File: config.mk
export PLATFORM = asap7
export DESIGN_NAME = filter_sequencer
export DESIGN_NICKNAME = d
export VERILOG_FILES = /design/src/rtl/filter_seq_pkg.sv /design/src/rtl/freq_glide.sv /design/src/rtl/filter_sequencer.sv
export SDC_FILE = /design/constraint.sdc
export NUM_CORES = 1
export LEC_CHECK = 0
export ABC_AREA = 1
export BUFFER_PORTS_ARGS = -buffer_cell BUFx4_ASAP7_75t_R
export CORE_MARGIN = 1
export CORE_UTILIZATION = 52
export CORNER = BC
export DETAILED_ROUTE_END_ITERATION = 12
export GPL_ROUTABILITY_DRIVEN = 0
export PLACE_DENSITY = 0.78
export SYNTH_ARGS = -nofsm -noshare
export SYNTH_HDL_FRONTEND = slang
export SYNTH_SLANG_ARGS = --single-unit
File: constraint.sdc
# times in ps, capacitances in fF
create_clock -name clk -period 680 [get_ports clk]
set_input_delay 136 -clock clk [delete_from_list [all_inputs] [get_ports clk]]
set_output_delay 136 -clock clk [all_outputs]
set_load 1 [all_outputs]
File: src/rtl/filter_seq_pkg.sv
// Shared types and constants for the band-pass filter sequencer.
// Imported by filter_sequencer and freq_glide.
package filter_seq_pkg;

    localparam int N_DEFAULT = 10;

    localparam logic FILT_LPF = 1'b0;
    localparam logic FILT_HPF = 1'b1;

    typedef enum logic [2:0] {
        IDLE,
        H_DRIVE,
        H_CAP,
        L_DRIVE,
        L_CAP,
        DONE
    } state_t;

    // Unsigned midscale, i.e. the code that represents DC zero
    function automatic int midscale(input int n);
        return 2 ** (n - 1);
    endfunction

endpackage

File: src/rtl/freq_glide.sv
// Slew-limited cutoff register: moves toward the pot value by at most STEP
// each time advance is pulsed. Used only when FILTER_SEQ_GLIDE_EN is defined.
module freq_glide
    import filter_seq_pkg::*;
#(
    parameter int STEP = 16
) (
    input  logic        clk,
    input  logic        reset,
    input  logic        advance,
    input  logic [15:0] target,
    output logic [15:0] f_eff
);

    localparam logic [15:0] STEP_W = 16'(STEP);

    logic [15:0] diff;
    logic [15:0] f_next;

    always_comb begin
        diff   = '0;
        f_next = f_eff;
        if (target >= f_eff) begin
            diff   = target - f_eff;
            f_next = (diff > STEP_W) ? f_eff + STEP_W : target;
        end else begin
            diff   = f_eff - target;
            f_next = (diff > STEP_W) ? f_eff - STEP_W : target;
        end
    end

    always_ff @(posedge clk or posedge reset) begin
        if (reset) begin
            f_eff <= '0;
        end else if (advance) begin
            f_eff <= f_next;
        end
    end

endmodule

File: src/rtl/filter_sequencer.sv
// Time-shares one combinational first-order datapath between an HPF and an
// LPF stage per sample. Optional cutoff glide: define FILTER_SEQ_GLIDE_EN.
module filter_sequencer
    import filter_seq_pkg::*;
#(
    parameter int N          = N_DEFAULT,
    parameter int MID        = midscale(N),
    parameter int GLIDE_STEP = 16
) (
    input  logic           clk,
    input  logic           reset,
    input  logic           sample_valid,
    input  logic [N-1:0]   sample_in,
    output logic           sample_ready,
    input  logic [15:0]    f_hpf,
    input  logic [15:0]    f_lpf,
    input  logic           hpf_en,
    input  logic           lpf_en,
    output logic           out_valid,
    output logic [N-1:0]   out_data,
    output logic [7:0]     overrun_cnt,
    output logic [2*N-1:0] dp_x,
    output logic [N-1:0]   dp_y,
    output logic [15:0]    dp_f,
    output logic           dp_filt_type,
    input  logic [N-1:0]   dp_out
);

    localparam logic [N-1:0] MID_N = N'(MID);

    if (GLIDE_STEP < 1 || GLIDE_STEP > 65535) begin : g_bad_glide_step
        $error("filter_sequencer: GLIDE_STEP must be in 1..65535");
    end

    state_t       state;
    state_t       state_next;
    logic [N-1:0] xin;
    logic [N-1:0] hx1;
    logic [N-1:0] hy1;
    logic [N-1:0] lx1;
    logic [N-1:0] ly1;
    logic [N-1:0] mid;
    logic [15:0]  f_hpf_eff;
    logic [15:0]  f_lpf_eff;
    logic         accept;
    logic         drop;
    logic         stage_en;
    logic [N-1:0] stage_x;
    logic [N-1:0] result;

    assign sample_ready = (state == IDLE);
    assign accept       = sample_valid && (state == IDLE);
    assign drop         = sample_valid && (state != IDLE);

    // A bypassed stage passes its input straight through, but still feeds
    // the history update below so re-enabling it does not click.
    assign stage_en = (state == H_CAP) ? hpf_en : lpf_en;
    assign stage_x  = (state == H_CAP) ? xin : mid;
    assign result   = stage_en ? dp_out : stage_x;

    always_ff @(posedge clk or posedge reset) begin
        if (reset) begin
            state <= IDLE;
        end else begin
            state <= state_next;
        end
    end

    always_comb begin
        state_next   = state;
        dp_x         = '0;
        dp_y         = '0;
        dp_f         = '0;
        dp_filt_type = FILT_LPF;
        out_valid    = 1'b0;
        case (state)
            IDLE: begin
                if (accept) begin
                    state_next = H_DRIVE;
                end
            end
            H_DRIVE, H_CAP: begin
                state_next   = (state == H_DRIVE) ? H_CAP : L_DRIVE;
                dp_x         = {hx1, xin};
                dp_y         = hy1;
                dp_f         = f_hpf_eff;
                dp_filt_type = FILT_HPF;
            end
            L_DRIVE, L_CAP: begin
                state_next   = (state == L_DRIVE) ? L_CAP : DONE;
                dp_x         = {lx1, mid};
                dp_y         = ly1;
                dp_f         = f_lpf_eff;
                dp_filt_type = FILT_LPF;
            end
            DONE: begin
                state_next = IDLE;
                out_valid  = 1'b1;
            end
            default: begin
                state_next = IDLE;
            end
        endcase
    end

    // out_data is loaded on the L_CAP edge so the new value and the
    // out_valid pulse appear together in DONE.
    always_ff @(posedge clk or posedge reset) begin
        if (reset) begin
            xin         <= '0;
            hx1         <= MID_N;
            hy1         <= MID_N;
            lx1         <= MID_N;
            ly1         <= MID_N;
            mid         <= MID_N;
            out_data    <= MID_N;
            overrun_cnt <= '0;
        end else begin
            if (accept) begin
                xin <= sample_in;
            end
            if (drop && overrun_cnt != 8'hFF) begin
                overrun_cnt <= overrun_cnt + 8'd1;
            end
            if (state == H_CAP) begin
                hx1 <= xin;
                hy1 <= result;
                mid <= result;
            end
            if (state == L_CAP) begin
                lx1      <= mid;
                ly1      <= result;
                out_data <= result;
            end
        end
    end

`ifdef FILTER_SEQ_GLIDE_EN
    freq_glide #(
        .STEP(GLIDE_STEP)
    ) u_hpf_glide (
        .clk(clk),
        .reset(reset),
        .advance(accept),
        .target(f_hpf),
        .f_eff(f_hpf_eff)
    );

    freq_glide #(
        .STEP(GLIDE_STEP)
    ) u_lpf_glide (
        .clk(clk),
        .reset(reset),
        .advance(accept),
        .target(f_lpf),
        .f_eff(f_lpf_eff)
    );
`else
    // Cutoffs are frozen at accept so pot movement mid-sample is ignored
    always_ff @(posedge clk or posedge reset) begin
        if (reset) begin
            f_hpf_eff <= '0;
            f_lpf_eff <= '0;
        end else if (accept) begin
            f_hpf_eff <= f_hpf;
            f_lpf_eff <= f_lpf;
        end
    end
`endif

endmodule
File: asap7_excerpts/config.mk
# Excerpt of asap7/config.mk
# A value set with ?= is a default, which the design's own settings replace.
export DONT_USE_CELLS          = *x1p*_ASAP7* *xp*_ASAP7*
export DONT_USE_CELLS          += SDF* ICG*
export PLACE_DENSITY ?= 0.60
export MIN_ROUTING_LAYER       ?= M2
export MIN_CLK_ROUTING_LAYER   ?= M4
export MAX_ROUTING_LAYER       ?= M7
File: asap7_excerpts/tech.lef
# Excerpt of asap7/lef/asap7_tech_1x_201209.lef
LAYER M2
  TYPE ROUTING ;
  DIRECTION HORIZONTAL ;
  WIDTH 0.018 ;
  PITCH 0.045 0.036 ;
END M2
LAYER M3
  TYPE ROUTING ;
  DIRECTION VERTICAL ;
  PITCH 0.036 ;
  WIDTH 0.018 ;
END M3
LAYER M4
  TYPE ROUTING ;
  DIRECTION HORIZONTAL ;
  PITCH 0.048 ;
  WIDTH 0.024 ;
END M4
LAYER M5
  TYPE ROUTING ;
  DIRECTION VERTICAL ;
  PITCH 0.048 ;
  WIDTH 0.024 ;
END M5
LAYER M6
  TYPE ROUTING ;
  DIRECTION HORIZONTAL ;
  PITCH 0.064 ;
  WIDTH 0.032 ;
END M6
LAYER M7
  TYPE ROUTING ;
  DIRECTION VERTICAL ;
  PITCH 0.064 ;
  WIDTH 0.032 ;
  TYPE ROUTING ;
  DIRECTION VERTICAL ;
END M7
# Excerpt of asap7/lef/asap7sc7p5t_28_R_1x_220121a.lef
SITE asap7sc7p5t
  CLASS CORE ;
  SIZE 0.054 BY 0.270 ;
END asap7sc7p5t
File: asap7_excerpts/setRC.tcl
# Excerpt of asap7/setRC.tcl
# kohm/um and fF/um, for estimates until the routed wires are extracted.
set_layer_rc -layer M2 -resistance 4.62311E-02 -capacitance 1.84542E-01
set_layer_rc -layer M3 -resistance 3.63251E-02 -capacitance 1.53955E-01
set_layer_rc -layer M4 -resistance 2.03083E-02 -capacitance 1.89434E-01
set_layer_rc -layer M5 -resistance 1.93005E-02 -capacitance 1.71593E-01
set_layer_rc -layer M6 -resistance 1.18619E-02 -capacitance 1.76146E-01
set_layer_rc -layer M7 -resistance 1.25311E-02 -capacitance 1.47030E-01
set_wire_rc -signal -resistance 3.23151E-02 -capacitance 1.73323E-01
set_wire_rc -clock -resistance 5.13971E-02 -capacitance 1.44549E-01
File: asap7_excerpts/cells.lib
/* Excerpt of the cell library that the flow read, with its values unchanged. Cells: for some kinds
   of gate, the type with the most total area after synthesis (run 1). Some cells of the worst setup
   path after synthesis (run 1) are included. Some of that path's arcs have their delay table, in
   full. Units and nominal conditions, the same in each file, are given once. Other cells,
   attributes and tables are omitted. */
/* asap7/lib/NLDM/asap7sc7p5t_INVBUF_RVT_FF_nldm_220122.lib.gz */
library (asap7sc7p5t_INVBUF_RVT_FF_nldm_211120) {
  delay_model : table_lookup;
  capacitive_load_unit (1,ff);
  leakage_power_unit : "1pW";
  time_unit : "1ps";
  voltage_unit : "1V";
  nom_temperature : 0;
  nom_voltage : 0.77;
  operating_conditions (PVT_0P77V_0C) {
    process : 1;
    temperature : 0;
    voltage : 0.77;
  }
  lu_table_template (delay_template_7x7_x1) {
    variable_1 : input_net_transition;
    variable_2 : total_output_net_capacitance;
  }
  cell (INVx2_ASAP7_75t_R) {
    area : 0.05832;
    pin (Y) {
      direction : output;
      function : "!A";
      timing () {
        related_pin : "A";
        timing_sense : negative_unate;
        timing_type : combinational;
        cell_rise (delay_template_7x7_x1) {
          index_1 ("5, 10, 20, 40, 80, 160, 320");
          index_2 ("1.44, 2.88, 5.76, 11.52, 23.04, 46.08, 92.16");
          values ( \
            "4.89116, 6.83512, 10.7036, 18.2808, 33.4802, 63.7118, 124.294", \
            "6.27745, 8.52927, 12.3304, 19.9639, 35.1223, 65.3697, 125.889", \
            "8.25895, 11.2629, 15.8389, 23.4689, 38.5453, 68.7406, 129.233", \
            "10.978, 14.9511, 21.1601, 30.3434, 45.7047, 75.9444, 136.188", \
            "14.7425, 20.1642, 28.4331, 40.8575, 59.4439, 89.9515, 150.031", \
            "20.3441, 27.3995, 38.5863, 55.3843, 80.322, 117.479, 178.268", \
            "28.7247, 38.2065, 52.6754, 75.2637, 109.333, 159.068, 234.122" \
          );
        }
      }
    }
    pin (A) {
      direction : input;
      capacitance : 1.32045;
    }
  }
}
/* asap7/lib/NLDM/asap7sc7p5t_OA_RVT_FF_nldm_211120.lib.gz */
library (asap7sc7p5t_OA_RVT_FF_nldm_211120) {
  cell (OAI21x1_ASAP7_75t_R) {
    area : 0.11664;
    leakage_power () {
      value : 91.5746;
    }
    pin (Y) {
      direction : output;
      function : "(!A1 * !A2) + (!B)";
    }
    pin (A1) {
      direction : input;
      capacitance : 1.23921;
    }
    pin (A2) {
      direction : input;
      capacitance : 1.07892;
    }
    pin (B) {
      direction : input;
      capacitance : 1.37889;
    }
  }
}
/* asap7/lib/NLDM/asap7sc7p5t_SIMPLE_RVT_FF_nldm_211120.lib.gz */
library (asap7sc7p5t_SIMPLE_RVT_FF_nldm_250407) {
  lu_table_template (delay_template_7x7) {
    variable_1 : input_net_transition;
    variable_2 : total_output_net_capacitance;
  }
  cell (AND3x1_ASAP7_75t_R) {
    area : 0.08748;
    pin (Y) {
      direction : output;
      function : "(A * B * C)";
      timing () {
        related_pin : "A";
        timing_sense : positive_unate;
        timing_type : combinational;
        cell_rise (delay_template_7x7) {
          index_1 ("5, 10, 20, 40, 80, 160, 320");
          index_2 ("0.72, 1.44, 2.88, 5.76, 11.52, 23.04, 46.08");
          values ( \
            "16.0344, 18.6404, 23.0903, 31.0843, 46.3355, 76.5464, 136.823", \
            "17.3127, 19.9042, 24.3472, 32.3537, 47.6155, 77.8285, 138.107", \
            "19.8466, 22.4517, 26.9087, 34.9106, 50.1874, 80.3965, 140.697", \
            "23.2598, 25.891, 30.4629, 38.6268, 53.9673, 84.1819, 144.492", \
            "28.0943, 30.7526, 35.2763, 43.4149, 58.9087, 89.3045, 149.595", \
            "34.8629, 37.6854, 42.2992, 50.426, 65.7889, 96.2693, 156.899", \
            "44.3464, 47.5245, 52.4611, 60.7998, 76.2058, 106.644, 167.15" \
          );
        }
      }
    }
    pin (A) {
      direction : input;
      capacitance : 0.653322;
    }
    pin (B) {
      direction : input;
      capacitance : 0.612447;
    }
    pin (C) {
      direction : input;
      capacitance : 0.645417;
    }
  }
  cell (NAND2x1_ASAP7_75t_R) {
    area : 0.08748;
    cell_leakage_power : 73.0228;
    leakage_power () {
      value : 73.0228;
    }
    pin (Y) {
      direction : output;
      function : "(!A) + (!B)";
    }
    pin (A) {
      direction : input;
      capacitance : 1.07898;
    }
    pin (B) {
      direction : input;
      capacitance : 1.08055;
    }
  }
  cell (NOR2x1_ASAP7_75t_R) {
    area : 0.08748;
    cell_leakage_power : 45.8729;
    leakage_power () {
      value : 45.8729;
    }
    pin (Y) {
      direction : output;
      function : "(!A * !B)";
    }
    pin (A) {
      direction : input;
      capacitance : 1.08944;
    }
    pin (B) {
      direction : input;
      capacitance : 1.10419;
    }
  }
}
/* asap7/lib/NLDM/asap7sc7p5t_SEQ_RVT_FF_nldm_220123.lib */
library (asap7sc7p5t_SEQ_RVT_FF_nldm_220123) {
  lu_table_template (delay_template_7x7) {
    variable_1 : input_net_transition;
    variable_2 : total_output_net_capacitance;
  }
  cell (DFFASRHQNx1_ASAP7_75t_R) {
    area : 0.37908;
    leakage_power () {
      value : 190.671;
    }
    pin (QN) {
      direction : output;
      function : "IQN";
      timing () {
        related_pin : "CLK";
        timing_sense : non_unate;
        timing_type : rising_edge;
        cell_fall (delay_template_7x7) {
          index_1 ("5, 10, 20, 40, 80, 160, 320");
          index_2 ("0.72, 1.44, 2.88, 5.76, 11.52, 23.04, 46.08");
          values ( \
            "36.5224, 40.4407, 46.7566, 56.3899, 71.9257, 99.6584, 153.253", \
            "38.0546, 41.9779, 48.2945, 57.9249, 73.4601, 101.169, 154.744", \
            "40.8568, 44.7739, 51.0991, 60.73, 76.2625, 103.966, 157.508", \
            "45.0069, 48.9207, 55.2367, 64.8754, 80.4174, 108.155, 161.747", \
            "50.5199, 54.4289, 60.7485, 70.3828, 85.9414, 113.695, 167.257", \
            "57.7569, 61.6462, 67.9493, 77.5765, 93.1119, 120.851, 174.49", \
            "66.8251, 70.6945, 76.9778, 86.5942, 102.135, 129.85, 183.41" \
          );
        }
      }
    }
    pin (CLK) {
      direction : input;
      capacitance : 0.503152;
    }
    pin (D) {
      direction : input;
      capacitance : 0.623429;
    }
    pin (RESETN) {
      direction : input;
      capacitance : 0.802909;
    }
    pin (SETN) {
      direction : input;
      capacitance : 1.16446;
    }
    ff (IQN,IQNN) {
      clear : "!SETN";
      clocked_on : "CLK";
      next_state : "!D";
      preset : "!RESETN";
    }
  }
}
# ---- Yosys cells after proc, flatten, opt, wreduce, memory -nomap -nowiden
# Index checks and enable logic that the tools add are counted.
dict set report classes {
  n_eq_ne 7
  add_sub_neg 1
  reduce_logical 7
  muxes 12
}
# operator count
set ops {}
lappend ops {{$pmux W20 S2} 1}
lappend ops {{$pmux W16 S2} 1}
lappend ops {{$mux W10} 2}
lappend ops {{$pmux W10 S2} 1}
lappend ops {{$pmux W3 S3} 1}
lappend ops {{$add A8 B1 Y8 const B} 1}
lappend ops {{$ne A8 B8 Y1 const B} 1}
lappend ops {{$eq A3 B2 Y1 const B} 2}
lappend ops {{$eq A3 B3 Y1 const B} 2}
lappend ops {{$mux W1} 5}
lappend ops {{$reduce_or A2 Y1} 2}
lappend ops {{$eq A3 B1 Y1 const B} 1}
lappend ops {{$logic_and A1 B1 Y1} 3}
lappend ops {{$logic_not A3 Y1} 1}
lappend ops {{$mux W3} 1}
lappend ops {{$reduce_bool A3 Y1} 1}
lappend ops {{$ne A2 B1 Y1 const B} 1}
dict set report word_totals {
  in_bits 57
  reg_bits 93
  elab_cells 36
}

# ---- Logic depth before layout (Yosys ltp)
# Gate-level depths: netlist (run 1).
dict set report depth {
  word_depth 4
  ltp_mapped 8
  mapped_depth_nobuf 6
}

# ---- Worst setup path after synthesis (run 1)
# Ideal clock, no wire load.
dict set report synth_timing {
  path_kind {register to output}
  startpoint {register state[2]}
  endpoint {output port dp_y[0]}
  n_path_buf 2
  stages_incl_launch_ff 8
  required_time_ps 544.0
  setup_slack_ps 374.7
  arrival_ps 169.3
  cell_sequence {DFFASRHQNx1 -> INVx1 -> AND3x1 -> BUFx3 -> NOR2x2 -> INVx2 -> BUFx3 -> AO22x2}
}
dict set report synth_between {
  elab_chain_len 3
  elab_cells_between_ends 7
  cone_classes {eq/ne: 4; mux: 1; reduce/logical: 2}
}
# element line
set synth_rtl {}
lappend synth_rtl {{start, declared} filter_sequencer.sv:35} ;# state_t state;
lappend synth_rtl {{start signal, assigned} filter_sequencer.sv:65} ;# state <= state_next;
lappend synth_rtl {{$eq A3 B2 Y1, or another cell as far along} filter_sequencer.sv:76} ;# case (state)
lappend synth_rtl {{$reduce_or A2 Y1} filter_sequencer.sv:76}
lappend synth_rtl {{$pmux W10 S2 *} filter_sequencer.sv:76}
lappend synth_rtl {{end, declared} filter_sequencer.sv:23} ;# output logic [N-1:0] dp_y,
# Every way passes the cells marked *; elsewhere a longest branch is shown, timed or not.

# ---- Worst setup path after layout (run 1)
dict set report layout_timing {
  startpoint {register state[1]}
  endpoint {output port dp_y[3]}
}
# Same word-level chain as after synthesis.

# ---- The excerpt's cells in the synthesized netlist (run 1)
# cell_type count area_um2
set synth_cells_by_type {}
lappend synth_cells_by_type {DFFASRHQNx1 93 35.254}
lappend synth_cells_by_type {OAI21x1 64 7.465}
lappend synth_cells_by_type {NAND2x1 47 4.112}
lappend synth_cells_by_type {NOR2x1 37 3.237}
lappend synth_cells_by_type {AND3x1 4 0.350}
lappend synth_cells_by_type {INVx2 4 0.233}
lappend synth_cells_by_type {{types not in the excerpt (20)} 226 22.118}
lappend synth_cells_by_type {{all cells} 475 72.769}

# ---- Worst setup path after synthesis (run 1), arc by arc
# Ideal clock, no wire load.
dict set report synth_launch {
  path_kind {register to output}
  launch_clk_at_ps 0.0
}
# cell_type arc edges in_slew_ps fanout output_load_fF arc_delay_ps t_out_ps
set synth_arcs {}
lappend synth_arcs {DFFASRHQNx1 {CLK to QN} {rise to fall} 0.0 5 4.54 50.8 50.8}
lappend synth_arcs {INVx1 {A to Y} {fall to rise} 34.7 3 1.93 16.3 67.1}
lappend synth_arcs {AND3x1 {A to Y} {rise to rise} 20.1 1 0.69 19.8 86.8}
lappend synth_arcs {BUFx3 {A to Y} {rise to rise} 9.6 5 4.35 16.1 103.0}
lappend synth_arcs {NOR2x2 {A to Y} {rise to fall} 12.0 10 11.99 21.7 124.7}
lappend synth_arcs {INVx2 {A to Y} {fall to rise} 34.4 2 1.13 9.4 134.1}
lappend synth_arcs {BUFx3 {A to Y} {rise to rise} 11.2 10 6.11 18.3 152.4}
lappend synth_arcs {AO22x2 {B1 to Y} {rise to rise} 15.4 1 1.00 16.9 169.3}
dict set report synth_capture {
  arrival_ps 169.3
  required_time_ps 544.0
  setup_slack_ps 374.7
}

==> results of run 1 <==
-- layout by cell type, fill, tap and decap left out, drive strengths merged --
master / n
BUF: 138
DFFASRHQN: 93
TIEHI: 93
OAI21: 64
INV: 63
NAND2: 48
OA21: 42
NOR2: 40
OAI22: 36
AO21: 23
AOI21: 11
AO22: 10
XOR2: 6
AND3: 4
AND2: 2
NOR3: 1
NAND3: 1
XNOR2: 1
AOI22: 1
CKINVDC: 1
-- power by group through the flow --
stage | clock network [mW] | logic (mW) | registers (mW)
2_1_floorplan | 0 | 0.598 | 0.448
3_3_place_gp | 0 | 0.833 | 0.464
3_5_place_dp | 0 | 0.840 | 0.466
4_1_cts | 0.131 | 0.843 | 0.459
5_1_grt | 0.137 | 0.877 | 0.465
6_report | 0.129 | 0.840 | 0.458
-- logic make-up after synthesis --
group | count (synthesis) | share of synthesized area
AO/OA/AOI/OAI | 187 | 0.301
other | 1 | 0.000601
AND/OR/NAND/NOR | 96 | 0.121
flip-flops | 93 | 0.484
buffers and inverters | 91 | 0.0781
XOR/XNOR | 7 | 0.0154
-- layout make-up --
type	instances	area share
Clock inverter	5	0.00751
Tie cell	93	0.0446
Clock buffer	11	0.0145
Tap cell	86	0.0275
Sequential cell	93	0.386
Inverter	59	0.0291
Timing Repair Buffer	127	0.141
Multi-Input combinational cell	290	0.349
-- worst max-delay path: stages (launching register included) --
cell         delay [ps]
DFFASRHQNx1          99
AND3x1               26
BUFx3                50
NOR2x2               95
INVx2                47
AO22x2               22
BUFx4                18
-- flip-flops by register name, indices dropped and copies added, names as in the netlist --
name         flops
f_hpf_eff       16
f_lpf_eff       16
hx1             10
hy1             10
lx1             10
ly1             10
xin             10
overrun_cnt      8
state            3
-- worst paths after layout --
path                                       from                         to  slack (ps)  cells past startpoint
hold reg to reg              ly1[5]$_DFFE_PP0P_         ly1[5]$_DFFE_PP0P_          50                      3
setup / recovery           state[1]$_DFFE_PP0P_                    dp_y[3]         129                      6
min in group asynchronous                 reset         lx1[6]$_DFFE_PP0P_         126                      2
hold / removal               ly1[5]$_DFFE_PP0P_         ly1[5]$_DFFE_PP0P_          50                      3
max in group asynchronous                 reset  f_lpf_eff[12]$_DFFE_PP0P_         467                      3
setup reg to reg           state[1]$_DFFE_PP0P_       state[2]$_DFFE_PP0P_         339                      4
-- through the flow --
stage,utilization,instances,hold slack [ps],setup slack [ps]
4_1_cts,0.668,764,49.9,130
3_5_place_dp,0.653,748,49.6,186
5_1_grt,0.668,764,51.4,114
3_3_place_gp,0.653,748,49.4,189
2_1_floorplan,-,567,48.2,297
6_report,0.668,764,49.8,129
-- per-layer routing --
layer / part of all wire / GRT usage / up-vias
M1: - / - / 1879
M2: 0.35 / 0.207 / 2770
M3: 0.50 / 0.193 / 302
M4: 0.090 / 0.0280 / 101
M5: 0.064 / 0.0482 / 2
M6: 0 / 0 / 0
M7: 0 / 0 / -
==> flow_summary.toml, run 1 <==
[status]
outcome = "finished, final reports clean"

[detailed_routing]
viasPerCell = 6.62
detail_route.iter0.violations = 89
drt_pass1_iterations = 3
m4_length_um = 132
routedWlPerCell_um = 1.92
drc = 0
drtAntennaViolNets = 0
drt-m2-wl_um = 508
routed_wl_mm = 1.47
via_count = 5054
wl_m3_um = 729

[worst_setup_path]
cp-end-kind = "output pin"
cp.arrival_ps = 415
crit_fanout = 41
crit_type = "flop to output pin"
crit_required_ps = 544
worst_setup_path_start_kind = "flop"

[finish]
finish.instance_area_sq_um = 91.2
regArea_sq_um = 35.3
nNetsFinal = 730
fillCellCount = 736
drive_gt1_frac = 0.314
antenna_cells = 0
syn2layout_area_growth_pct = 25.4
multi_input_area_sq_um = 31.8

[timing]
fin_worst_skew_ps = 3.54
finalCritPeriodShare = 0.810
setup_viol = 0
rsz0062_at_grt = "false"
tightest_slew_ps = 182
max_slew_margin = 0.430
totalNegativeSetupSlack_ps = 0
min_period_ps = 551
final_hold_viol_count = 0
fmax_mhz = 1820
slew_viol_final = 0

[power_and_ir_drop]
sw_frac_of_total = 0.404
p_seq_frac = 0.321
ir_worst_vdd_v = 0.00490
pwr-share-comb = 0.588
power_density_nw_per_um2 = 15600
power_mw = 1.43
p_sw_mw = 0.577
p_leak_nw = 41.6
clockPowerShare = 0.090
internal_power_mw = 0.850

[clock_tree]
clockBufferDepth = 2
clk_latency_ps = 49
clock-root-buffer = "BUFx4"
htree_levels = 3
cts_buffers = 9
cts_tree = "done"
clock_sinks = 93
ctsHoldBuffers = 0
ctsResizeCount = 0
postCtsSetupBuffers = 0
clk_pin_slew_ps = 22

[synthesis]
syn_area_sq_um = 72.8
syn-mean-instance-area_sq_um = 0.153
synth_cell_types = 26
synth.most_common_cell = "DFFASRHQNx1"
syn_inst = 475
ys_ff_latch = 93
synth_area_leaders = "DFFASRHQNx1 48%, OAI21x1 10%, OAI22x1 7.2%"
synth_area_leader_cell = "DFFASRHQNx1"
seq_area_frac_synth = 0.484
ys.flop_type = "DFFASRHQNx1"
synth_top_area_frac = 0.484
async_flop_share = 1.00
synthTopCellsByCount = "93 x DFFASRHQNx1, 64 x OAI21x1, 55 x INVx1"
yosys_warnings = 1

[grt]
grt_max_degree = 53
overflow = 0
grt_pass1_vias = 4870
grt.total_usage = 0.0964
grt_pass1_wl_mm = 2.39

[worst_hold_path]
hp-class = "flop to flop"

[run]
maxCapViolCount = 0

[die]
die_h_um = 13.8
die_w_um = 13.8
core_sq_um = 137
dieArea_sq_um = 191
rows = 43
ios = 124
initial_core_util = 0.532

[placement]
dp_hpwl_mm = 1.10
placed_cell_area_sq_um = 89.2
io_buffers = 123
Note: power is estimated with default switching activity, not from simulation.
==> run 2, diff against run 1 <==
clock period = 530 ps   (was 680 ps; I/O delays follow)
==> run 2 against run 1 <==
Critical path type unchanged; critical path depth stayed put; routed wire length is 1.8% higher; critical endpoint is now dp_f[7]; largest power group unchanged; worst hold slack worse by 0.36 ps.
==> flow_summary.toml, run 2 (synthesized netlist as in run 1, its figures left out) <==
[timing]
fmax_mhz = 2050
fin_worst_skew_ps = 3.38
totalNegativeSetupSlack_ps = 0
setup_viol = 0
min_period_ps = 487
slew_viol_final = 0
tightest_slew_ps = 252
final_hold_viol_count = 0
max_slew_margin = 0.211
finalCritPeriodShare = 0.919
rsz0062_at_grt = "false"
whs_ps = 49.4
setup_slack_ps = 42.8

[worst_setup_path]
cp.arrival_ps = 381
worst_setup_path_start_kind = "flop"
crit_type = "flop to output pin"
crit_fanout = 36
crit_buf_inv = 3
cp-end-kind = "output pin"
crit_top_cell = "INVx2"
crit_family = "buffers and inverters"
crit_required_ps = 424
critPathSlowestCell = "DFFASRHQNx1"
cpPeakStageDelay_ps = 96
crit_chain = "INVx2 -> AO21x1 -> NOR2x1 -> INVx2 -> OAI22x1 -> BUFx4"

[grt]
grt.total_usage = 0.0974
grt_pass1_wl_mm = 2.43
grt_max_degree = 67
grt_pass1_vias = 4971
overflow = 0

[placement]
dp.cells = 749
placed_cell_area_sq_um = 89.3
post-place-ws_ps = 103
dp_hpwl_mm = 1.10
io_buffers = 123

[die]
die_w_um = 13.8
die_h_um = 13.8
ios = 124
core_sq_um = 137
initial_core_util = 0.532
rows = 43
dieArea_sq_um = 191

[finish]
instances_no_fill = 765
fillCellCount = 754
drive_gt1_frac = 0.315
top_regs = "f_hpf_eff x16, f_lpf_eff x16"
regArea_sq_um = 35.3
syn2layout_area_growth_pct = 25.1
final_util = 0.666
final_common_cell = "BUFx4"
antenna_cells = 0
finish.instance_area_sq_um = 91.1
nNetsFinal = 731
multi_input_area_sq_um = 31.8
final_cell_mix = "132 x BUFx4, 93 x DFFASRHQNx1, 93 x TIEHIx1, 64 x OAI21x1, 54 x INVx1"

[clock_tree]
clock-root-buffer = "BUFx4"
clock_sinks = 93
ctsResizeCount = 0
cts_buffers = 9
postCtsSetupBuffers = 0
clk_pin_slew_ps = 22
cts_tree = "done"
htree_levels = 3
ctsHoldBuffers = 0
clk_latency_ps = 49
clockBufferDepth = 2

[power_and_ir_drop]
clockPowerShare = 0.082
p_sw_mw = 0.742
sw_frac_of_total = 0.410
ir_worst_vdd_v = 0.00590
pwr-share-comb = 0.591
p_seq_frac = 0.327
internal_power_mw = 1.07
power_density_nw_per_um2 = 19900
power_mw = 1.81
p_leak_nw = 41.4

[detailed_routing]
via_count = 5070
routed_wl_mm = 1.49
drt_pass1_iterations = 4
routedWlPerCell_um = 1.95
drtAntennaViolNets = 0
detail_route.iter0.violations = 134
drc = 0
viasPerCell = 6.63

[worst_hold_path]
hp-class = "flop to flop"

[status]
outcome = "finished, final reports clean"

[run]
maxCapViolCount = 0
run 2: cell types whose count changed in the layout (fill, tap and decap cells not counted):
cell    change
BUFx12      -1
INVx3       +1
BUFx3       +1
BUFx8       -1
BUFx2       +1
run 2: worst min-delay path, delay by kind of cell, from the launching register on:
kind / cells / cell delay, ps
buffers and inverters: 1 / 9
AOI/OAI and AO/OA: 1 / 6
and+or+nand+nor: 1 / 9
DFF: 1 / 40
run 2: final cells by class:
type / instances / area share
Clock buffer: 10 / 0.0109
Clock inverter: 6 / 0.00833
Inverter: 59 / 0.0291
Multi-Input combinational cell: 290 / 0.350
Sequential cell: 93 / 0.387
Tap cell: 86 / 0.0275
Tie cell: 93 / 0.0447
Timing Repair Buffer: 128 / 0.143
run 2: final timing paths:
check,startpoint,endpoint,slack [ps],cells past startpoint
worst min-delay path,ly1[2]$_DFFE_PP0P_,ly1[2]$_DFFE_PP0P_,49,3
max in group asynchronous,reset,f_lpf_eff[0]$_DFFE_PP0P_,324,3
worst max register to register,state[1]$_DFFE_PP0P_,f_lpf_eff[13]$_DFFE_PP0P_,176,5
min in group asynchronous,reset,overrun_cnt[7]$_DFFE_PP0P_,104,2
worst max-delay path,state[1]$_DFFE_PP0P_,dp_f[7],43,6
worst min register to register,ly1[2]$_DFFE_PP0P_,ly1[2]$_DFFE_PP0P_,49,3
run 2: metal layers:
metal  GRT usage  vias to the layer above  wire length (um)
M5        0.0450                        0                90
M7             0                        -                 0
M2         0.219                     2806               540
M3         0.191                      289               742
M4        0.0264                       94               118
M6             0                        0                 0
M1             -                     1881                 -
run 2: power groups by stage:
| stage | clock [mW] | combinational (mW) | sequential, mW |
|---|---|---|---|
| after global placement | 0 | 1.06 | 0.599 |
| after CTS | 0.150 | 1.08 | 0.592 |
| after floorplan | 0 | 0.768 | 0.574 |
| after detailed placement | 0 | 1.07 | 0.600 |
| after global routing | 0.156 | 1.12 | 0.600 |
| final | 0.148 | 1.07 | 0.592 |
